<file path="config.mk">
export PLATFORM = asap7
export DESIGN_NAME = product_bcd_conv
export DESIGN_NICKNAME = d
export VERILOG_FILES = /design/src/rtl/mult_pkg.sv /design/src/rtl/bcd_digit_adj.sv /design/src/rtl/product_bcd_conv.sv
export SDC_FILE = /design/constraint.sdc
export NUM_CORES = 1
export LEC_CHECK = 0
export ABC_AREA = 1
export BUFFER_PORTS_ARGS = -buffer_cell BUFx2_ASAP7_75t_R
export CAP_MARGIN = 20
export CORE_UTILIZATION = 45
export CORNER = BC
export DETAILED_ROUTE_END_ITERATION = 12
export PLACE_DENSITY = 0.74
export SLEW_MARGIN = 20
export SYNTH_ARGS = -nofsm -noshare
export SYNTH_HDL_FRONTEND = slang
export SYNTH_SLANG_ARGS = --single-unit
export TNS_END_PERCENT = 100
</file>
<file path="constraint.sdc">
# times in ps, capacitances in fF
create_clock -name clk -period 210 [get_ports clk]
set_input_delay 42 -clock clk [delete_from_list [all_inputs] [get_ports clk]]
set_output_delay 42 -clock clk [all_outputs]
set_load 5 [all_outputs]
</file>
<file path="src/rtl/mult_pkg.sv">
`timescale 1ns/1ps
// Shared definitions for the Booth multiplier result path.
// Holds the bus widths, the BCD converter state encoding and the
// BCD digit type used by product_bcd_conv and bcd_digit_adj.
package mult_pkg;

  localparam int unsigned PROD_W = 18;
  localparam int unsigned VAL_W  = 16;
  localparam int unsigned DIGITS = 5;

  typedef enum logic [1:0] {
    IDLE,
    SHIFT,
    DONE
  } state_t;

  typedef logic [3:0] bcd_digit_t;

endpackage

</file>
<file path="src/rtl/bcd_digit_adj.sv">
`timescale 1ns/1ps
// Double-dabble digit correction: adds 3 to a BCD digit of 5 or more
// so that the following left shift carries correctly into the next digit.
// Ports:
//   din  - current BCD digit
//   dout - corrected digit (din >= 5 ? din + 3 : din)
module bcd_digit_adj
  import mult_pkg::*;
(
  input  logic [3:0] din,
  output logic [3:0] dout
);

  bcd_digit_t d;

  always_comb begin
    d = din;
    if (din >= 4'd5) d = din + 4'd3;
    dout = d;
  end

endmodule

</file>
<file path="src/rtl/product_bcd_conv.sv">
`timescale 1ns/1ps
// Converts the signed Booth multiplier result Product[VAL_W:1] into
// sign-magnitude BCD for the seven-segment display path. A rising edge
// on Finish (while idle) captures the product; a shift-add-3 engine then
// runs VAL_W iterations and publishes Sign/BCD with a one-cycle Valid.
// Ports:
//   clk     - system clock, rising edge
//   Resetn  - asynchronous active-low reset
//   Finish  - multiplier done level; rising edge starts a conversion
//   Product - multiplier result bus (bits 0 and PROD_W-1 ignored)
//   Busy    - conversion in progress
//   Valid   - one-cycle pulse when Sign/BCD are updated
//   Sign    - result negative (never set for zero)
//   BCD     - magnitude digits, BCD[3:0] = ones
module product_bcd_conv #(
  parameter int unsigned PROD_W = 18,
  parameter int unsigned VAL_W  = 16,
  parameter int unsigned DIGITS = 5
) (
  input  logic                  clk,
  input  logic                  Resetn,
  input  logic                  Finish,
  input  logic [PROD_W-1:0]     Product,
  output logic                  Busy,
  output logic                  Valid,
  output logic                  Sign,
  output logic [4*DIGITS-1:0]   BCD
);

  import mult_pkg::state_t;
  import mult_pkg::IDLE;
  import mult_pkg::SHIFT;
  import mult_pkg::DONE;

  localparam int unsigned BCD_W = 4 * DIGITS;
  localparam int unsigned SR_W  = BCD_W + VAL_W;
  localparam int unsigned CNT_W = $clog2(VAL_W) + 1;

  state_t             state, state_nx;
  logic               finish_d;
  logic [CNT_W-1:0]   cnt;
  logic [SR_W-1:0]    sr;
  logic               sign_r;
  logic               nz_r;
  logic [VAL_W-1:0]   val;
  logic [VAL_W-1:0]   mag;
  logic [BCD_W-1:0]   adj;
  logic [SR_W-1:0]    sr_shift;
  logic               trigger;

  assign val = Product[VAL_W:1];
  // Two's-complement negate in VAL_W bits: the most negative value maps
  // onto its own bit pattern, which read unsigned is the correct magnitude.
  assign mag = val[VAL_W-1] ? -val : val;

  for (genvar i = 0; i < DIGITS; i++) begin : g_adj
    bcd_digit_adj u_adj (
      .din  (sr[VAL_W + 4*i +: 4]),
      .dout (adj[4*i +: 4])
    );
  end

  assign sr_shift = {adj[BCD_W-2:0], sr[VAL_W-1:0], 1'b0};

  always_comb begin
    state_nx = state;
    trigger  = Finish & ~finish_d & (state == IDLE);
    case (state)
      IDLE:    if (trigger) state_nx = SHIFT;
      SHIFT:   if (cnt == CNT_W'(VAL_W - 1)) state_nx = DONE;
      DONE:    state_nx = IDLE;
      default: state_nx = IDLE;
    endcase
  end

  always_ff @(posedge clk or negedge Resetn) begin
    if (!Resetn) state <= IDLE;
    else         state <= state_nx;
  end

  always_ff @(posedge clk or negedge Resetn) begin
    if (!Resetn) begin
      finish_d <= 1'b0;
      cnt      <= '0;
      sr       <= '0;
      sign_r   <= 1'b0;
      nz_r     <= 1'b0;
      Busy     <= 1'b0;
      Valid    <= 1'b0;
      Sign     <= 1'b0;
      BCD      <= '0;
    end else begin
      finish_d <= Finish;
      Valid    <= 1'b0;
      case (state)
        IDLE: begin
          if (trigger) begin
            sr     <= {{BCD_W{1'b0}}, mag};
            cnt    <= '0;
            sign_r <= val[VAL_W-1];
            // Magnitude is shifted out during conversion, so remember
            // non-zero-ness now to suppress a negative zero later.
            nz_r   <= |mag;
            Busy   <= 1'b1;
          end
        end
        SHIFT: begin
          sr  <= sr_shift;
          cnt <= cnt + CNT_W'(1);
        end
        DONE: begin
          BCD   <= sr[SR_W-1:VAL_W];
          Sign  <= sign_r & nz_r;
          Valid <= 1'b1;
          Busy  <= 1'b0;
        end
        default: ;
      endcase
    end
  end

endmodule

</file>
<file path="asap7_excerpts/config.mk">
# Some lines of asap7/config.mk
# The design's config.mk overrides what is set with ?=.
export DONT_USE_CELLS          = *x1p*_ASAP7* *xp*_ASAP7*
export DONT_USE_CELLS          += SDF* ICG*
export IO_PLACER_H             ?= M4
export IO_PLACER_V             ?= M5
export MIN_ROUTING_LAYER       ?= M2
export MIN_CLK_ROUTING_LAYER   ?= M4
export MAX_ROUTING_LAYER       ?= M7
</file>
<file path="asap7_excerpts/tech.lef">
# Some lines of asap7/lef/asap7_tech_1x_201209.lef
LAYER M2
  TYPE ROUTING ;
  DIRECTION HORIZONTAL ;
  WIDTH 0.018 ;
  PITCH 0.045 0.036 ;
END M2
LAYER M3
  TYPE ROUTING ;
  DIRECTION VERTICAL ;
  PITCH 0.036 ;
  WIDTH 0.018 ;
END M3
LAYER M4
  TYPE ROUTING ;
  DIRECTION HORIZONTAL ;
  PITCH 0.048 ;
  WIDTH 0.024 ;
END M4
LAYER M5
  TYPE ROUTING ;
  DIRECTION VERTICAL ;
  PITCH 0.048 ;
  WIDTH 0.024 ;
END M5
LAYER M6
  TYPE ROUTING ;
  DIRECTION HORIZONTAL ;
  PITCH 0.064 ;
  WIDTH 0.032 ;
END M6
LAYER M7
  TYPE ROUTING ;
  DIRECTION VERTICAL ;
  PITCH 0.064 ;
  WIDTH 0.032 ;
  TYPE ROUTING ;
  DIRECTION VERTICAL ;
END M7
# Some lines of asap7/lef/asap7sc7p5t_28_R_1x_220121a.lef
SITE asap7sc7p5t
  CLASS CORE ;
  SIZE 0.054 BY 0.270 ;
END asap7sc7p5t
</file>
<file path="asap7_excerpts/setRC.tcl">
# Some lines of asap7/setRC.tcl
# Resistance in kohm and capacitance in fF, per um of wire. Final timing uses extracted values instead.
set_layer_rc -layer M2 -resistance 4.62311E-02 -capacitance 1.84542E-01
set_layer_rc -layer M3 -resistance 3.63251E-02 -capacitance 1.53955E-01
set_layer_rc -layer M4 -resistance 2.03083E-02 -capacitance 1.89434E-01
set_layer_rc -layer M5 -resistance 1.93005E-02 -capacitance 1.71593E-01
set_layer_rc -layer M6 -resistance 1.18619E-02 -capacitance 1.76146E-01
set_layer_rc -layer M7 -resistance 1.25311E-02 -capacitance 1.47030E-01
set_wire_rc -signal -resistance 3.23151E-02 -capacitance 1.73323E-01
set_wire_rc -clock -resistance 5.13971E-02 -capacitance 1.44549E-01
</file>
<file path="asap7_excerpts/cells.lib">
/* Parts of the Liberty data used for synthesis and timing (excerpt, values as in the source). It
   holds, for a selection of cell families, the type with the most total area after synthesis (run
   1). Some cells of the worst setup path after synthesis (run 1) are included. Delay tables are
   given for some arcs of that path. Of an arc's conditions, only those that set its delay on the
   path are kept. The other tables are samples, cut to their first index points. Units and nominal
   conditions, the same in each file, are given once. Other cells, attributes and tables are
   omitted. */
/* asap7/lib/NLDM/asap7sc7p5t_AO_RVT_FF_nldm_211120.lib.gz */
library (asap7sc7p5t_AO_RVT_FF_nldm_211120) {
  delay_model : table_lookup;
  capacitive_load_unit (1,ff);
  leakage_power_unit : "1pW";
  time_unit : "1ps";
  voltage_unit : "1V";
  nom_temperature : 0;
  nom_voltage : 0.77;
  operating_conditions (PVT_0P77V_0C) {
    process : 1;
    temperature : 0;
    voltage : 0.77;
  }
  lu_table_template (delay_template_7x7_x1) {
    variable_1 : input_net_transition;
    variable_2 : total_output_net_capacitance;
  }
  cell (AO21x1_ASAP7_75t_R) {
    area : 0.08748;
    leakage_power () {
      value : 82.0151;
    }
    pin (Y) {
      direction : output;
      function : "(A1 * A2) + (B)";
      max_capacitance : 46.08;
    }
    pin (A1) {
      direction : input;
      capacitance : 0.620008;
    }
    pin (A2) {
      direction : input;
      capacitance : 0.634173;
    }
    pin (B) {
      direction : input;
      capacitance : 0.634463;
    }
  }
  cell (AO22x1_ASAP7_75t_R) {
    area : 0.13122;
    pin (Y) {
      direction : output;
      function : "(A1 * A2) + (B1 * B2)";
      max_capacitance : 46.08;
      timing () {
        related_pin : "A2";
        timing_sense : positive_unate;
        timing_type : combinational;
        when : "(A1 * !B1 * !B2)";
        cell_rise (delay_template_7x7_x1) {
          index_1 ("5, 10, 20, 40, 80, 160, 320");
          index_2 ("0.72, 1.44, 2.88, 5.76, 11.52, 23.04, 46.08");
          values ( \
            "16.037, 18.4646, 22.7093, 30.5383, 45.7535, 75.983, 136.327", \
            "17.4207, 19.8389, 24.0834, 31.918, 47.138, 77.3741, 137.721", \
            "20.3107, 22.7247, 26.9399, 34.7717, 49.9937, 80.2326, 140.582", \
            "24.499, 26.935, 31.2176, 39.1473, 54.4099, 84.6439, 145.02", \
            "29.9907, 32.5045, 36.7093, 44.6814, 59.999, 90.3215, 150.718", \
            "37.1368, 39.7894, 44.1855, 52.0609, 67.2389, 97.6456, 158.17", \
            "46.1834, 49.1693, 53.8387, 61.8283, 77.0488, 107.322, 167.903" \
          );
        }
      }
    }
    pin (A1) {
      direction : input;
      capacitance : 0.415121;
    }
    pin (A2) {
      direction : input;
      capacitance : 0.451093;
    }
    pin (B1) {
      direction : input;
      capacitance : 0.439486;
    }
    pin (B2) {
      direction : input;
      capacitance : 0.466129;
    }
  }
}
/* asap7/lib/NLDM/asap7sc7p5t_INVBUF_RVT_FF_nldm_220122.lib.gz */
library (asap7sc7p5t_INVBUF_RVT_FF_nldm_211120) {
  lu_table_template (delay_template_7x7_x1) {
    variable_1 : input_net_transition;
    variable_2 : total_output_net_capacitance;
  }
  cell (INVx1_ASAP7_75t_R) {
    area : 0.04374;
    leakage_power () {
      value : 32.6162;
    }
    pin (Y) {
      direction : output;
      function : "!A";
      max_capacitance : 46.08;
    }
    pin (A) {
      direction : input;
      capacitance : 0.683716;
    }
  }
  cell (INVx4_ASAP7_75t_R) {
    area : 0.08748;
    pin (Y) {
      direction : output;
      function : "!A";
      max_capacitance : 184.32;
      timing () {
        related_pin : "A";
        timing_sense : negative_unate;
        timing_type : combinational;
        cell_rise (delay_template_7x7_x1) {
          index_1 ("5, 10, 20, 40, 80, 160, 320");
          index_2 ("2.88, 5.76, 11.52, 23.04, 46.08, 92.16, 184.32");
          values ( \
            "4.96715, 6.92982, 10.8259, 18.5034, 33.8293, 64.4853, 125.813", \
            "6.37304, 8.66203, 12.5825, 20.2706, 35.6585, 66.3182, 127.541", \
            "8.36715, 11.3592, 15.9754, 23.7326, 39.1023, 69.7476, 131.038", \
            "11.0882, 15.041, 21.2557, 30.6438, 46.227, 76.6859, 138.175", \
            "14.8616, 20.26, 28.5078, 41.0482, 59.808, 90.3756, 151.454", \
            "20.4777, 27.5281, 38.6794, 55.2706, 80.6182, 118.057, 180.04", \
            "28.8855, 38.342, 52.9133, 75.3849, 109.397, 159.118, 234.231" \
          );
        }
      }
    }
    pin (A) {
      direction : input;
      capacitance : 2.5933;
    }
  }
}
/* asap7/lib/NLDM/asap7sc7p5t_SIMPLE_RVT_FF_nldm_211120.lib.gz */
library (asap7sc7p5t_SIMPLE_RVT_FF_nldm_250407) {
  lu_table_template (delay_template_7x7) {
    variable_1 : input_net_transition;
    variable_2 : total_output_net_capacitance;
  }
  cell (NOR2x1_ASAP7_75t_R) {
    area : 0.08748;
    cell_leakage_power : 45.8729;
    leakage_power () {
      value : 45.8729;
    }
    pin (Y) {
      direction : output;
      function : "(!A * !B)";
      max_capacitance : 46.08;
    }
    pin (A) {
      direction : input;
      capacitance : 1.08944;
    }
    pin (B) {
      direction : input;
      capacitance : 1.10419;
    }
  }
  cell (NOR2x2_ASAP7_75t_R) {
    area : 0.1458;
    pin (Y) {
      direction : output;
      function : "(!A * !B)";
      max_capacitance : 92.16;
      timing () {
        related_pin : "B";
        timing_sense : negative_unate;
        timing_type : combinational;
        cell_fall (delay_template_7x7) {
          index_1 ("5, 10, 20, 40, 80, 160, 320");
          index_2 ("1.44, 2.88, 5.76, 11.52, 23.04, 46.08, 92.16");
          values ( \
            "5.86813, 7.70801, 11.1926, 17.9782, 31.4243, 58.2218, 111.784", \
            "7.20706, 9.18673, 12.7118, 19.545, 33.0224, 59.8424, 113.377", \
            "8.93499, 11.553, 15.7468, 22.679, 36.2024, 63.0602, 116.682", \
            "11.2469, 14.6501, 20.1329, 28.7236, 42.6161, 69.531, 123.135", \
            "14.3224, 18.793, 26.023, 37.358, 54.6758, 82.4575, 136.105", \
            "18.4472, 24.3319, 33.7411, 48.7668, 71.5415, 106.529, 162.142", \
            "23.7494, 31.6237, 44.0818, 63.6772, 93.9787, 140.067, 210.148" \
          );
        }
      }
    }
    pin (A) {
      direction : input;
      capacitance : 2.10831;
    }
    pin (B) {
      direction : input;
      capacitance : 2.22658;
    }
  }
}
/* asap7/lib/NLDM/asap7sc7p5t_SEQ_RVT_FF_nldm_220123.lib */
library (asap7sc7p5t_SEQ_RVT_FF_nldm_220123) {
  power_lut_template (passive_power_template_7x1) {
    variable_1 : input_transition_time;
  }
  cell (DFFASRHQNx1_ASAP7_75t_R) {
    area : 0.37908;
    leakage_power () {
      value : 190.671;
    }
    pin (QN) {
      direction : output;
      function : "IQN";
      max_capacitance : 46.08;
    }
    pin (CLK) {
      direction : input;
      capacitance : 0.503152;
      internal_power () {
        when : "(!D * !RESETN * !SETN * !QN)";
        rise_power (passive_power_template_7x1) {
          index_1 ("5, 10, 20");
          values ( \
            "0.3345, 0.32966, 0.324972" \
          );
        }
      }
    }
    pin (D) {
      direction : input;
      capacitance : 0.623429;
    }
    pin (RESETN) {
      direction : input;
      capacitance : 0.802909;
    }
    pin (SETN) {
      direction : input;
      capacitance : 1.16446;
    }
    ff (IQN,IQNN) {
      clear : "!SETN";
      clocked_on : "CLK";
      next_state : "!D";
      preset : "!RESETN";
    }
  }
}
</file>
* The excerpt's cells in the synthesized netlist (run 1) *
instances and area
  library cell                   number  total area (sq um)
  DFFASRHQNx1                    69      26.157
  NOR2x1                         52      4.549
  INVx1                          82      3.587
  AO21x1                         38      3.324
  AO22x1                         9       1.181
  NOR2x2                         3       0.437
  INVx4                          1       0.087
  types not in the excerpt (23)  154     17.015
  total                          408     56.337

* Worst setup path after synthesis (run 1), arc by arc *
Ideal clock, no wire load.

launch
  path kind = register -> register
  launch clock arrival = 0.0 ps

arc by arc
  library cell  timing arc  edge in and out  input slew (ps)  load capacitance (fF)  arc delay (ps)
  DFFASRHQNx1   CLK to QN   rise to fall     0.0              4.90                   52.0
  INVx2         A to Y      fall to rise     36.4             2.23                   12.6
  NOR2x2        B to Y      rise to fall     15.1             9.98                   19.3
  INVx4         A to Y      fall to rise     32.0             4.99                   12.6
  AND2x4        B to Y      rise to rise     15.3             3.23                   17.2
  BUFx6f        A to Y      rise to rise     9.4              5.37                   14.0
  BUFx6f        A to Y      rise to rise     8.7              8.82                   15.6
  AO22x1        A2 to Y     rise to rise     12.2             0.62                   17.7

end of the path
  arrival time = 161.0 ps
  data required time = 195.1 ps
  setup slack = 34.2 ps

==> impl_metrics.tcl, run 1 <==
set metrics [dict create \
    route.m4.wl_um 80 \
    dp.cells 596 \
    fp.dieW_um 13.2 \
    worst_slew_pin_slew_ps 77.6 \
    fin_nets 547 \
    num_vias 3759 \
    dr.pass1.iters 3 \
    m3_length_um 488 \
    grt_pass1_wl_um 1630 \
    grt_max_degree 33 \
    status "completed" \
    finalMaxSlewViolations 0 \
    max_slew_margin_pct 75.8 \
    most-common-layout-cells "INVx1, DFFASRHQNx1, TIEHIx1, NOR2x1, BUFx2" \
    crit_type "reg2reg" \
    io_pins 44 \
    leakagePower_uw 0.0304 \
    avgViaCountPerCell 6.13 \
    dp_slack_ps 16.9 \
    async_flop_share_pct 100 \
    fin_hold_ws_ps 5.55 \
    num_antenna_cells 0 \
    start_kind "flip-flop" \
    ys.warnings.count 1 \
    timing.final.ws_setup_ps 13.0 \
    area_delta_synth_final_pct 18.2 \
    dpl.hpwl_um 726 \
    die_height_um 13.2 \
    wl_m2_um 353 \
    synthCells 408 \
    grt-ovfl-total 0 \
    endpoint_kind "flip-flop" \
    fmax_ghz 5.08 \
    ys_seq_elements 69 \
    critPathRequiredTime_ps 242 \
    clkSinkCount 69 \
    vdd_drop_max_mv 17.6 \
    drv_cap 0 \
    final_common_cell "INVx1" \
    drtIter0Drc 68 \
    ys.flop_type "DFFASRHQNx1" \
    fin_crit_ps 197 \
    fin_crit_sh_pct 93.8 \
    cts_made_buffers 9 \
    drc 0 \
    dieArea_um2 174 \
    cts.htree.levels 3 \
    netlist_top_cells_area "DFFASRHQNx1, NOR2x1, INVx1" \
    start_util_pct 45.7 \
    tns_ps 0 \
    rows 41 \
    critical_path.max_fanout 16 \
    cts_tree "done" \
    synth_top_cell_by_area "DFFASRHQNx1" \
    design.core.area_um2 123 \
    min_path_type "in2async" \
    report.power.total_uw 2630 \
    synth_top_area_share_pct 46.4 \
    ys_seq_area_share_pct 46.4 \
    first_global_vias 3675 \
    cts_buffer_depth 2 \
    skew_ps 2.72 \
    ys_types 30 \
    finalSetupViolCount 0 \
    syn_area_um2 56.3 \
    path_clk_slew_ps 17 \
    placement.io_buffers 41 \
    arrival_ps 229 \
    drive_gt1_share_pct 20.9 \
    routed_wirelength_um 944 \
    clk_latency_ps 46 \
    cts_root_buffer "BUFx4" \
    p_per_area_nw_per_um2 39500 \
    wire_per_inst_um 1.54 \
    final_cells 613 \
    gp_congestion 0.504 \
    hold_viol_final 0 \
    gr-usage-all-layers_pct 7.00 \
    ant_nets 0 \
    avgSynthCellArea_um2 0.138 \
    rsz0062_at_grt "no" \
]
-- cell families after synthesis --
family          synth area share [%]
compound gates                  23.6
xor+xnor                        3.42
buf+inv                         9.19
flops                           46.4
other cells                   0.0776
simple gates                    17.3
-- stage by stage --
| step | util, % | area (um^2) |
|---|---|---|
| 2_1_floorplan | - | 59.3 |
| 3_3_place_gp | 52.5 | 64.6 |
| 3_5_place_dp | 52.5 | 64.6 |
| 4_1_cts | 54.1 | 66.6 |
| 5_1_grt | 54.1 | 66.6 |
| 6_report | 54.1 | 66.6 |
-- sequential cells by signal, indices dropped and copies added, names as in the netlist --
register	count
BCD	20
Busy	1
Sign	1
Valid	1
cnt	5
finish_d	1
nz_r	1
sign_r	1
sr	36
state	2
-- report_power, final --
part           internal (uW)  total [uW]  switching [uW]
clock                    219         390             171
sequential               768         920             152
combinational            607        1320             713
total                   1590        2630            1040
-- worst paths after layout --
path                                       to  cells past startpoint  slack (ps)                 start
hold / removal             sr[30]$_DFFE_PN0P_                      1           6                Resetn
max in group asynchronous  sr[19]$_DFFE_PN0P_                      2         145                Resetn
setup / recovery           cnt[4]$_DFFE_PN0P_                      8          13  state[1]$_DFFE_PN0P_
setup reg to reg           cnt[4]$_DFFE_PN0P_                      8          13  state[1]$_DFFE_PN0P_
min in group clk           finish_d$_DFF_PN0_                      2           9                Finish
hold reg to reg             sr[2]$_DFFE_PN0P_                      1          40     sr[2]$_DFFE_PN0P_
-- cells in the mapped netlist, types with 3 or more instances --
master,number
OR3x1,4
XOR2x2,11
NOR2x2,3
NAND2x1,30
AOI21x1,8
AND2x2,6
BUFx2,11
AO21x1,38
INVx2,3
AO22x1,9
AO32x1,20
NAND3x1,4
OA21x2,13
OAI21x1,18
INVx1,82
OAI22x1,7
AND3x1,3
DFFASRHQNx1,69
NOR2x1,52
AOI22x1,5
BUFx6f,3
-- area by class of cell --
type,instances,area [um^2]
Clock buffer,14,1.81
Clock inverter,2,0.146
Fill cell,646,56.5
Inverter,86,3.85
Multi-Input combinational cell,237,25.0
Sequential cell,69,26.2
Tap cell,82,2.39
Tie cell,69,3.02
Timing Repair Buffer,54,4.29
-- worst max-delay path, cell delays in order, from the launching register on --
cell	delay (ps)
DFFASRHQNx1	52
BUFx3	26
INVx2	10
NOR2x2	11
INVx4	7
AND2x4	23
INVx2	23
OAI21x1	12
AO21x1	16
-- routing by layer --
metal / global-route usage, % / vias up / share of wire (%)
M7: 0 / - / 0
M5: 2.20 / 0 / 2.2
M6: 0 / 0 / 0
M2: 15.3 / 2076 / 37
M3: 14.8 / 172 / 52
M4: 1.90 / 24 / 8.5
M1: - / 1487 / -
-- timing repair --
action,4_1_cts,5_1_grt
gates resized for setup,0,0
endpoints found under the hold margin,1,0
setup buffers,0,0
hold buffers,1,0
endpoints found under the setup margin,0,0
No activity file was read; power rests on OpenSTA's default activity.
==> run 2: changes to the inputs <==
- CORE_ASPECT_RATIO: unset -> 0.9
==> run 2 against run 1 <==
  * Die area about the same
  * Non-clock buffer count down 2
  * Flip-flop and latch count unchanged
  * Design area about the same
  * Clock-buffer cell count up 1
  * Setup slack better by 7.4 ps
  * Combinational power about the same
  * Cell count down 0.98%
  * Sequential power about the same
  * Fmax up 3.9%
  * Critical path depth down 2
  * Largest power group unchanged
==> impl_metrics.tcl, run 2 (synthesis results as in run 1) <==
set metrics [dict create \
    min_path_type "in2async" \
    start_kind "flip-flop" \
    tns_ps 0 \
    cts.htree.levels 3 \
    fin_nets 545 \
    gp_congestion 0.560 \
    fp.dieW_um 13.8 \
    dieArea_um2 174 \
    timing.rr.end "cnt[3]$_DFFE_PN0P_" \
    leakagePower_uw 0.0307 \
    finalSetupViolCount 0 \
    finalMaxSlewViolations 0 \
    critPathRequiredTime_ps 242 \
    final_cells 607 \
    dp.cells 589 \
    rsz0062_at_grt "no" \
    avgViaCountPerCell 6.21 \
    r2r_setup_slack_ps 20 \
    dr.pass1.iters 3 \
    clkSinkCount 69 \
    cts_tree "done" \
    grt-ovfl-total 0 \
    status "completed" \
    placement.io_buffers 41 \
    crit_type "reg2reg" \
    skew_ps 2.64 \
    dpl.hpwl_um 700 \
    fillers 640 \
    top_regs "sr: 36 flops, BCD: 20 flops, cnt: 5 flops" \
    most-common-layout-cells "INVx1, DFFASRHQNx1, TIEHIx1, NOR2x1, BUFx2" \
    path_clk_slew_ps 16 \
    drtIter0Drc 112 \
    drc 0 \
    num_vias 3770 \
    grt_pass1_wl_um 1610 \
    placed_area_um2 64.2 \
    area_delta_synth_final_pct 18.3 \
    first_global_vias 3589 \
    design.core.area_um2 123 \
    endpoint_kind "flip-flop" \
    io_pins 44 \
    vdd_drop_max_mv 8.78 \
    max_slew_margin_pct 75.3 \
    m3_length_um 484 \
    final_common_cell "INVx1" \
    arrival_ps 222 \
    cts_buffer_depth 2 \
    wl_m2_um 356 \
    fin_crit_sh_pct 90.3 \
    p_per_area_nw_per_um2 39900 \
    route.m4.wl_um 83 \
    gr-usage-all-layers_pct 6.86 \
    r2r_cells 6 \
    grt_max_degree 48 \
    die_height_um 12.6 \
    wire_per_inst_um 1.55 \
    fmax_ghz 5.27 \
    multiInputGateArea_um2 25.1 \
    fin_crit_ps 190 \
    r2r_start "state[1]$_DFFE_PN0P_" \
    rows 39 \
    cts_root_buffer "BUFx4" \
    critical_path.max_fanout 30 \
    cts_made_buffers 9 \
    ant_nets 0 \
    seq_area_um2 26.2 \
    largest_reg_flops 36 \
    num_antenna_cells 0 \
    clk_latency_ps 46 \
    drv_cap 0 \
    start_util_pct 45.7 \
    drive_gt1_share_pct 20.8 \
    hold_viol_final 0 \
    worst_slew_pin_slew_ps 78.9 \
    routed_wirelength_um 942 \
    final_area_um2 66.7 \
    regMostFlops "sr" \
]
-- run 2: cell types whose count changed in the layout (fill, tap and decap cells not counted) --
cell	previous run	this run
NAND3x2	0	1
BUFx3	9	7
BUFx12	2	4
NAND3x1	4	3
INVx3	2	1
BUFx8	2	1
-- run 2: worst max path at each step --
stage,from,end,cells past startpoint
finish,state[1]$_DFFE_PN0P_,cnt[3]$_DFFE_PN0P_,6
global route,state[1]$_DFFE_PN0P_,cnt[3]$_DFFE_PN0P_,8
CTS,state[1]$_DFFE_PN0P_,cnt[3]$_DFFE_PN0P_,5
detailed placement,state[1]$_DFFE_PN0P_,cnt[3]$_DFFE_PN0P_,5
global placement,state[1]$_DFFE_PN0P_,cnt[3]$_DFFE_PN0P_,5
floorplan,state[1]$_DFFE_PN0P_,sr[22]$_DFFE_PN0P_,7
-- run 2: critical path: stages, from the launching register on --
cell	delay [ps]
DFFASRHQNx1	44
BUFx6f	19
NAND3x2	21
AND2x4	32
INVx2	27
OAI21x1	11
AND2x2	16
-- run 2: cell type report --
| cell class | instances | share of cell area (%) |
|---|---|---|
| Multi-Input combinational cell | 237 | 37.6 |
| Sequential cell | 69 | 39.2 |
| Clock buffer | 15 | 3.15 |
| Clock inverter | 1 | 0.109 |
| Inverter | 86 | 5.77 |
| Timing Repair Buffer | 52 | 6.17 |
| Tap cell | 78 | 3.41 |
| Tie cell | 69 | 4.53 |
-- run 2: where the power goes --
group | internal, uW | total [uW] | switching [uW]
Clock | 259 | 430 | 171
Combinational | 600 | 1310 | 712
Sequential | 768 | 921 | 153
Total | 1630 | 2660 | 1040
-- run 2: metal layers --
metal | GRT usage [%] | share of wire, % | vias to the layer above
M6 | 0 | 0 | 0
M5 | 1.77 | 1.8 | 0
M7 | 0 | 0 | -
M3 | 14.3 | 51 | 183
M2 | 15.5 | 38 | 2083
M4 | 1.94 | 8.8 | 22
M1 | - | - | 1482
-- run 2: repair_timing --
action                                  in CTS  in global routing
endpoints found under the setup margin       1                  3
setup buffers                                0                  1
hold buffers                                 1                  0
resized for setup                            1                  0
pin swaps                                    1                  0
endpoints found under the hold margin        1                  0
-- run 2: through the flow --
stage / hold slack, ps / setup WS (ps) / power (uW) / utilization [%]
final: 4.27 / 20.4 / 2660 / 54.0
after global routing: 3.11 / 16.5 / 2760 / 54.0
after CTS: 4.57 / 2.75 / 2670 / 53.9
after detailed placement: 38.9 / 1.77 / 2240 / 52.0
after global placement: 39.1 / 4.45 / 2210 / 52.0
after floorplan: 25.1 / 34.2 / 2050 / -
==> run 3: changes to the inputs <==
- CORE_ASPECT_RATIO: 0.9 -> 1.2
==> run 3 against run 2 <==
  * Via count grew 1.7%
  * Die area hardly changed
  * Clock-buffer cell count grew 1
  * Sequential power about the same
  * Largest power group unchanged
==> impl_metrics.tcl, run 3 (synthesis results as in run 1) <==
set metrics [dict create \
    status "completed" \
    start_kind "flip-flop" \
    wl_m2_um 340 \
    leakagePower_uw 0.0300 \
    cts_tree "done" \
    utilization_pct 53.9 \
    drive_gt1_share_pct 20.8 \
    placement.io_buffers 41 \
    fin_nets 546 \
    dieArea_um2 174 \
    cts_root_buffer "BUFx4" \
    fp.dieW_um 12.2 \
    post-cts-setup-buffers 0 \
    most-common-layout-cells "INVx1, DFFASRHQNx1, TIEHIx1, NOR2x1, BUFx2" \
    regMostFlops "sr" \
    num_vias 3834 \
    worstSetupStartpoint "state[1]$_DFFE_PN0P_" \
    finalMaxSlewViolations 0 \
    timing.rr.end "cnt[4]$_DFFE_PN0P_" \
    cts_hold_buf 1 \
    rows 45 \
    cts_buffer_depth 2 \
    r2r_setup_slack_ps 6 \
    critical_path.max_fanout 22 \
    r2r_start "state[1]$_DFFE_PN0P_" \
    avgViaCountPerCell 6.18 \
    p_per_area_nw_per_um2 38900 \
    path_clk_slew_ps 15 \
    hold_viol_final 0 \
    design.core.area_um2 123 \
    finalSetupViolCount 0 \
    worst_slew_pin_slew_ps 78.1 \
    start_util_pct 45.7 \
    route.m4.wl_um 68 \
    tns_ps 0 \
    post_cts_resized 0 \
    skew_ps 2.60 \
    max_slew_margin_pct 75.6 \
    fmax_ghz 4.91 \
    dpl.hpwl_um 722 \
    die_height_um 14.3 \
    seq_area_um2 26.2 \
    vdd_drop_max_mv 12.1 \
    final_common_cell "INVx1" \
    grt_max_degree 33 \
    area_delta_synth_final_pct 18.0 \
    ant_nets 0 \
    io_pins 44 \
    gp_congestion 0.523 \
    critPathRequiredTime_ps 242 \
    fin_crit_ps 204 \
    min_path_type "in2async" \
    fin_crit_sh_pct 97.1 \
    cts.htree.levels 3 \
    grt_pass1_wl_um 1610 \
    gr-usage-all-layers_pct 6.94 \
    top_regs "sr: 36 flops, BCD: 20 flops, cnt: 5 flops" \
    cts_made_buffers 9 \
    drv_cap 0 \
    rsz0062_at_grt "no" \
    clkSinkCount 69 \
    arrival_ps 236 \
    drc 0 \
    largest_reg_flops 36 \
    multiInputGateArea_um2 25.0 \
    endpoint_kind "flip-flop" \
    clk_latency_ps 46 \
    wire_per_inst_um 1.51 \
    m3_length_um 497 \
    drtIter0Drc 71 \
    grt-ovfl-total 0 \
    r2r_cells 7 \
    dr.pass1.iters 2 \
    routed_wirelength_um 934 \
    first_global_vias 3682 \
    num_antenna_cells 0 \
    endpoint "cnt[4]$_DFFE_PN0P_" \
    fillers 666 \
    crit_type "reg2reg" \
]
## run 3: changes by cell type in the layout (fill, tap and decap cells not counted), sizes merged
cell,before,now
BUF,67,69
INV,87,86
## run 3: cell type report
class | instances | share of cell area, %
Clock buffer | 16 | 2.63
Inverter | 86 | 5.79
Multi-Input combinational cell | 237 | 37.5
Sequential cell | 69 | 39.3
Tap cell | 90 | 3.95
Tie cell | 69 | 4.54
Timing Repair Buffer | 53 | 6.23
## run 3: where the power goes
| group | switching [uW] | internal (uW) | total (uW) |
|---|---|---|---|
| Sequential | 151 | 768 | 919 |
| Combinational | 710 | 596 | 1310 |
| Clock | 164 | 196 | 360 |
## run 3: layer usage
layer	share of wire, %	GRT usage (%)
M2	36	14.4
M7	0	0
M5	3.0	2.65
M4	7.3	1.83
M6	0	0
M3	53	14.8
## run 3: per-stage QoR
stage	worst slack [ps]	area, um^2	std cells	total power [uW]	hold slack [ps]
global placement	13.3	64.7	603	2210	38.9
finish	6.14	66.5	620	2590	4.15
detailed placement	9.61	64.7	603	2240	38.7
global route	0.0195	66.5	620	2680	5.18
CTS	7.65	66.5	620	2590	5.77
floorplan	34.2	59.3	476	2050	25.1
## run 3: worst max-delay path: stages, from the launching register on
cell         delay (ps)
DFFASRHQNx1          60
INVx2                14
NOR2x2               11
INVx4                16
AND2x4               30
INVx2                26
OAI21x1              12
AO21x1               16
## run 3: worst min-delay path by stage
| stage | from | to | slack [ps] | cells past startpoint |
|---|---|---|---|---|
| 3_5_place_dp | sr[5]$_DFFE_PN0P_ | sr[5]$_DFFE_PN0P_ | 39 | 1 |
| 2_1_floorplan | Resetn | BCD[0]$_DFFE_PN0P_ | 25 | 0 |
| 6_report | Resetn | sr[35]$_DFFE_PN0P_ | 4 | 1 |
| 3_3_place_gp | sr[5]$_DFFE_PN0P_ | sr[5]$_DFFE_PN0P_ | 39 | 1 |
| 5_1_grt | Resetn | sr[32]$_DFFE_PN0P_ | 5 | 1 |
| 4_1_cts | Resetn | sr[35]$_DFFE_PN0P_ | 6 | 1 |
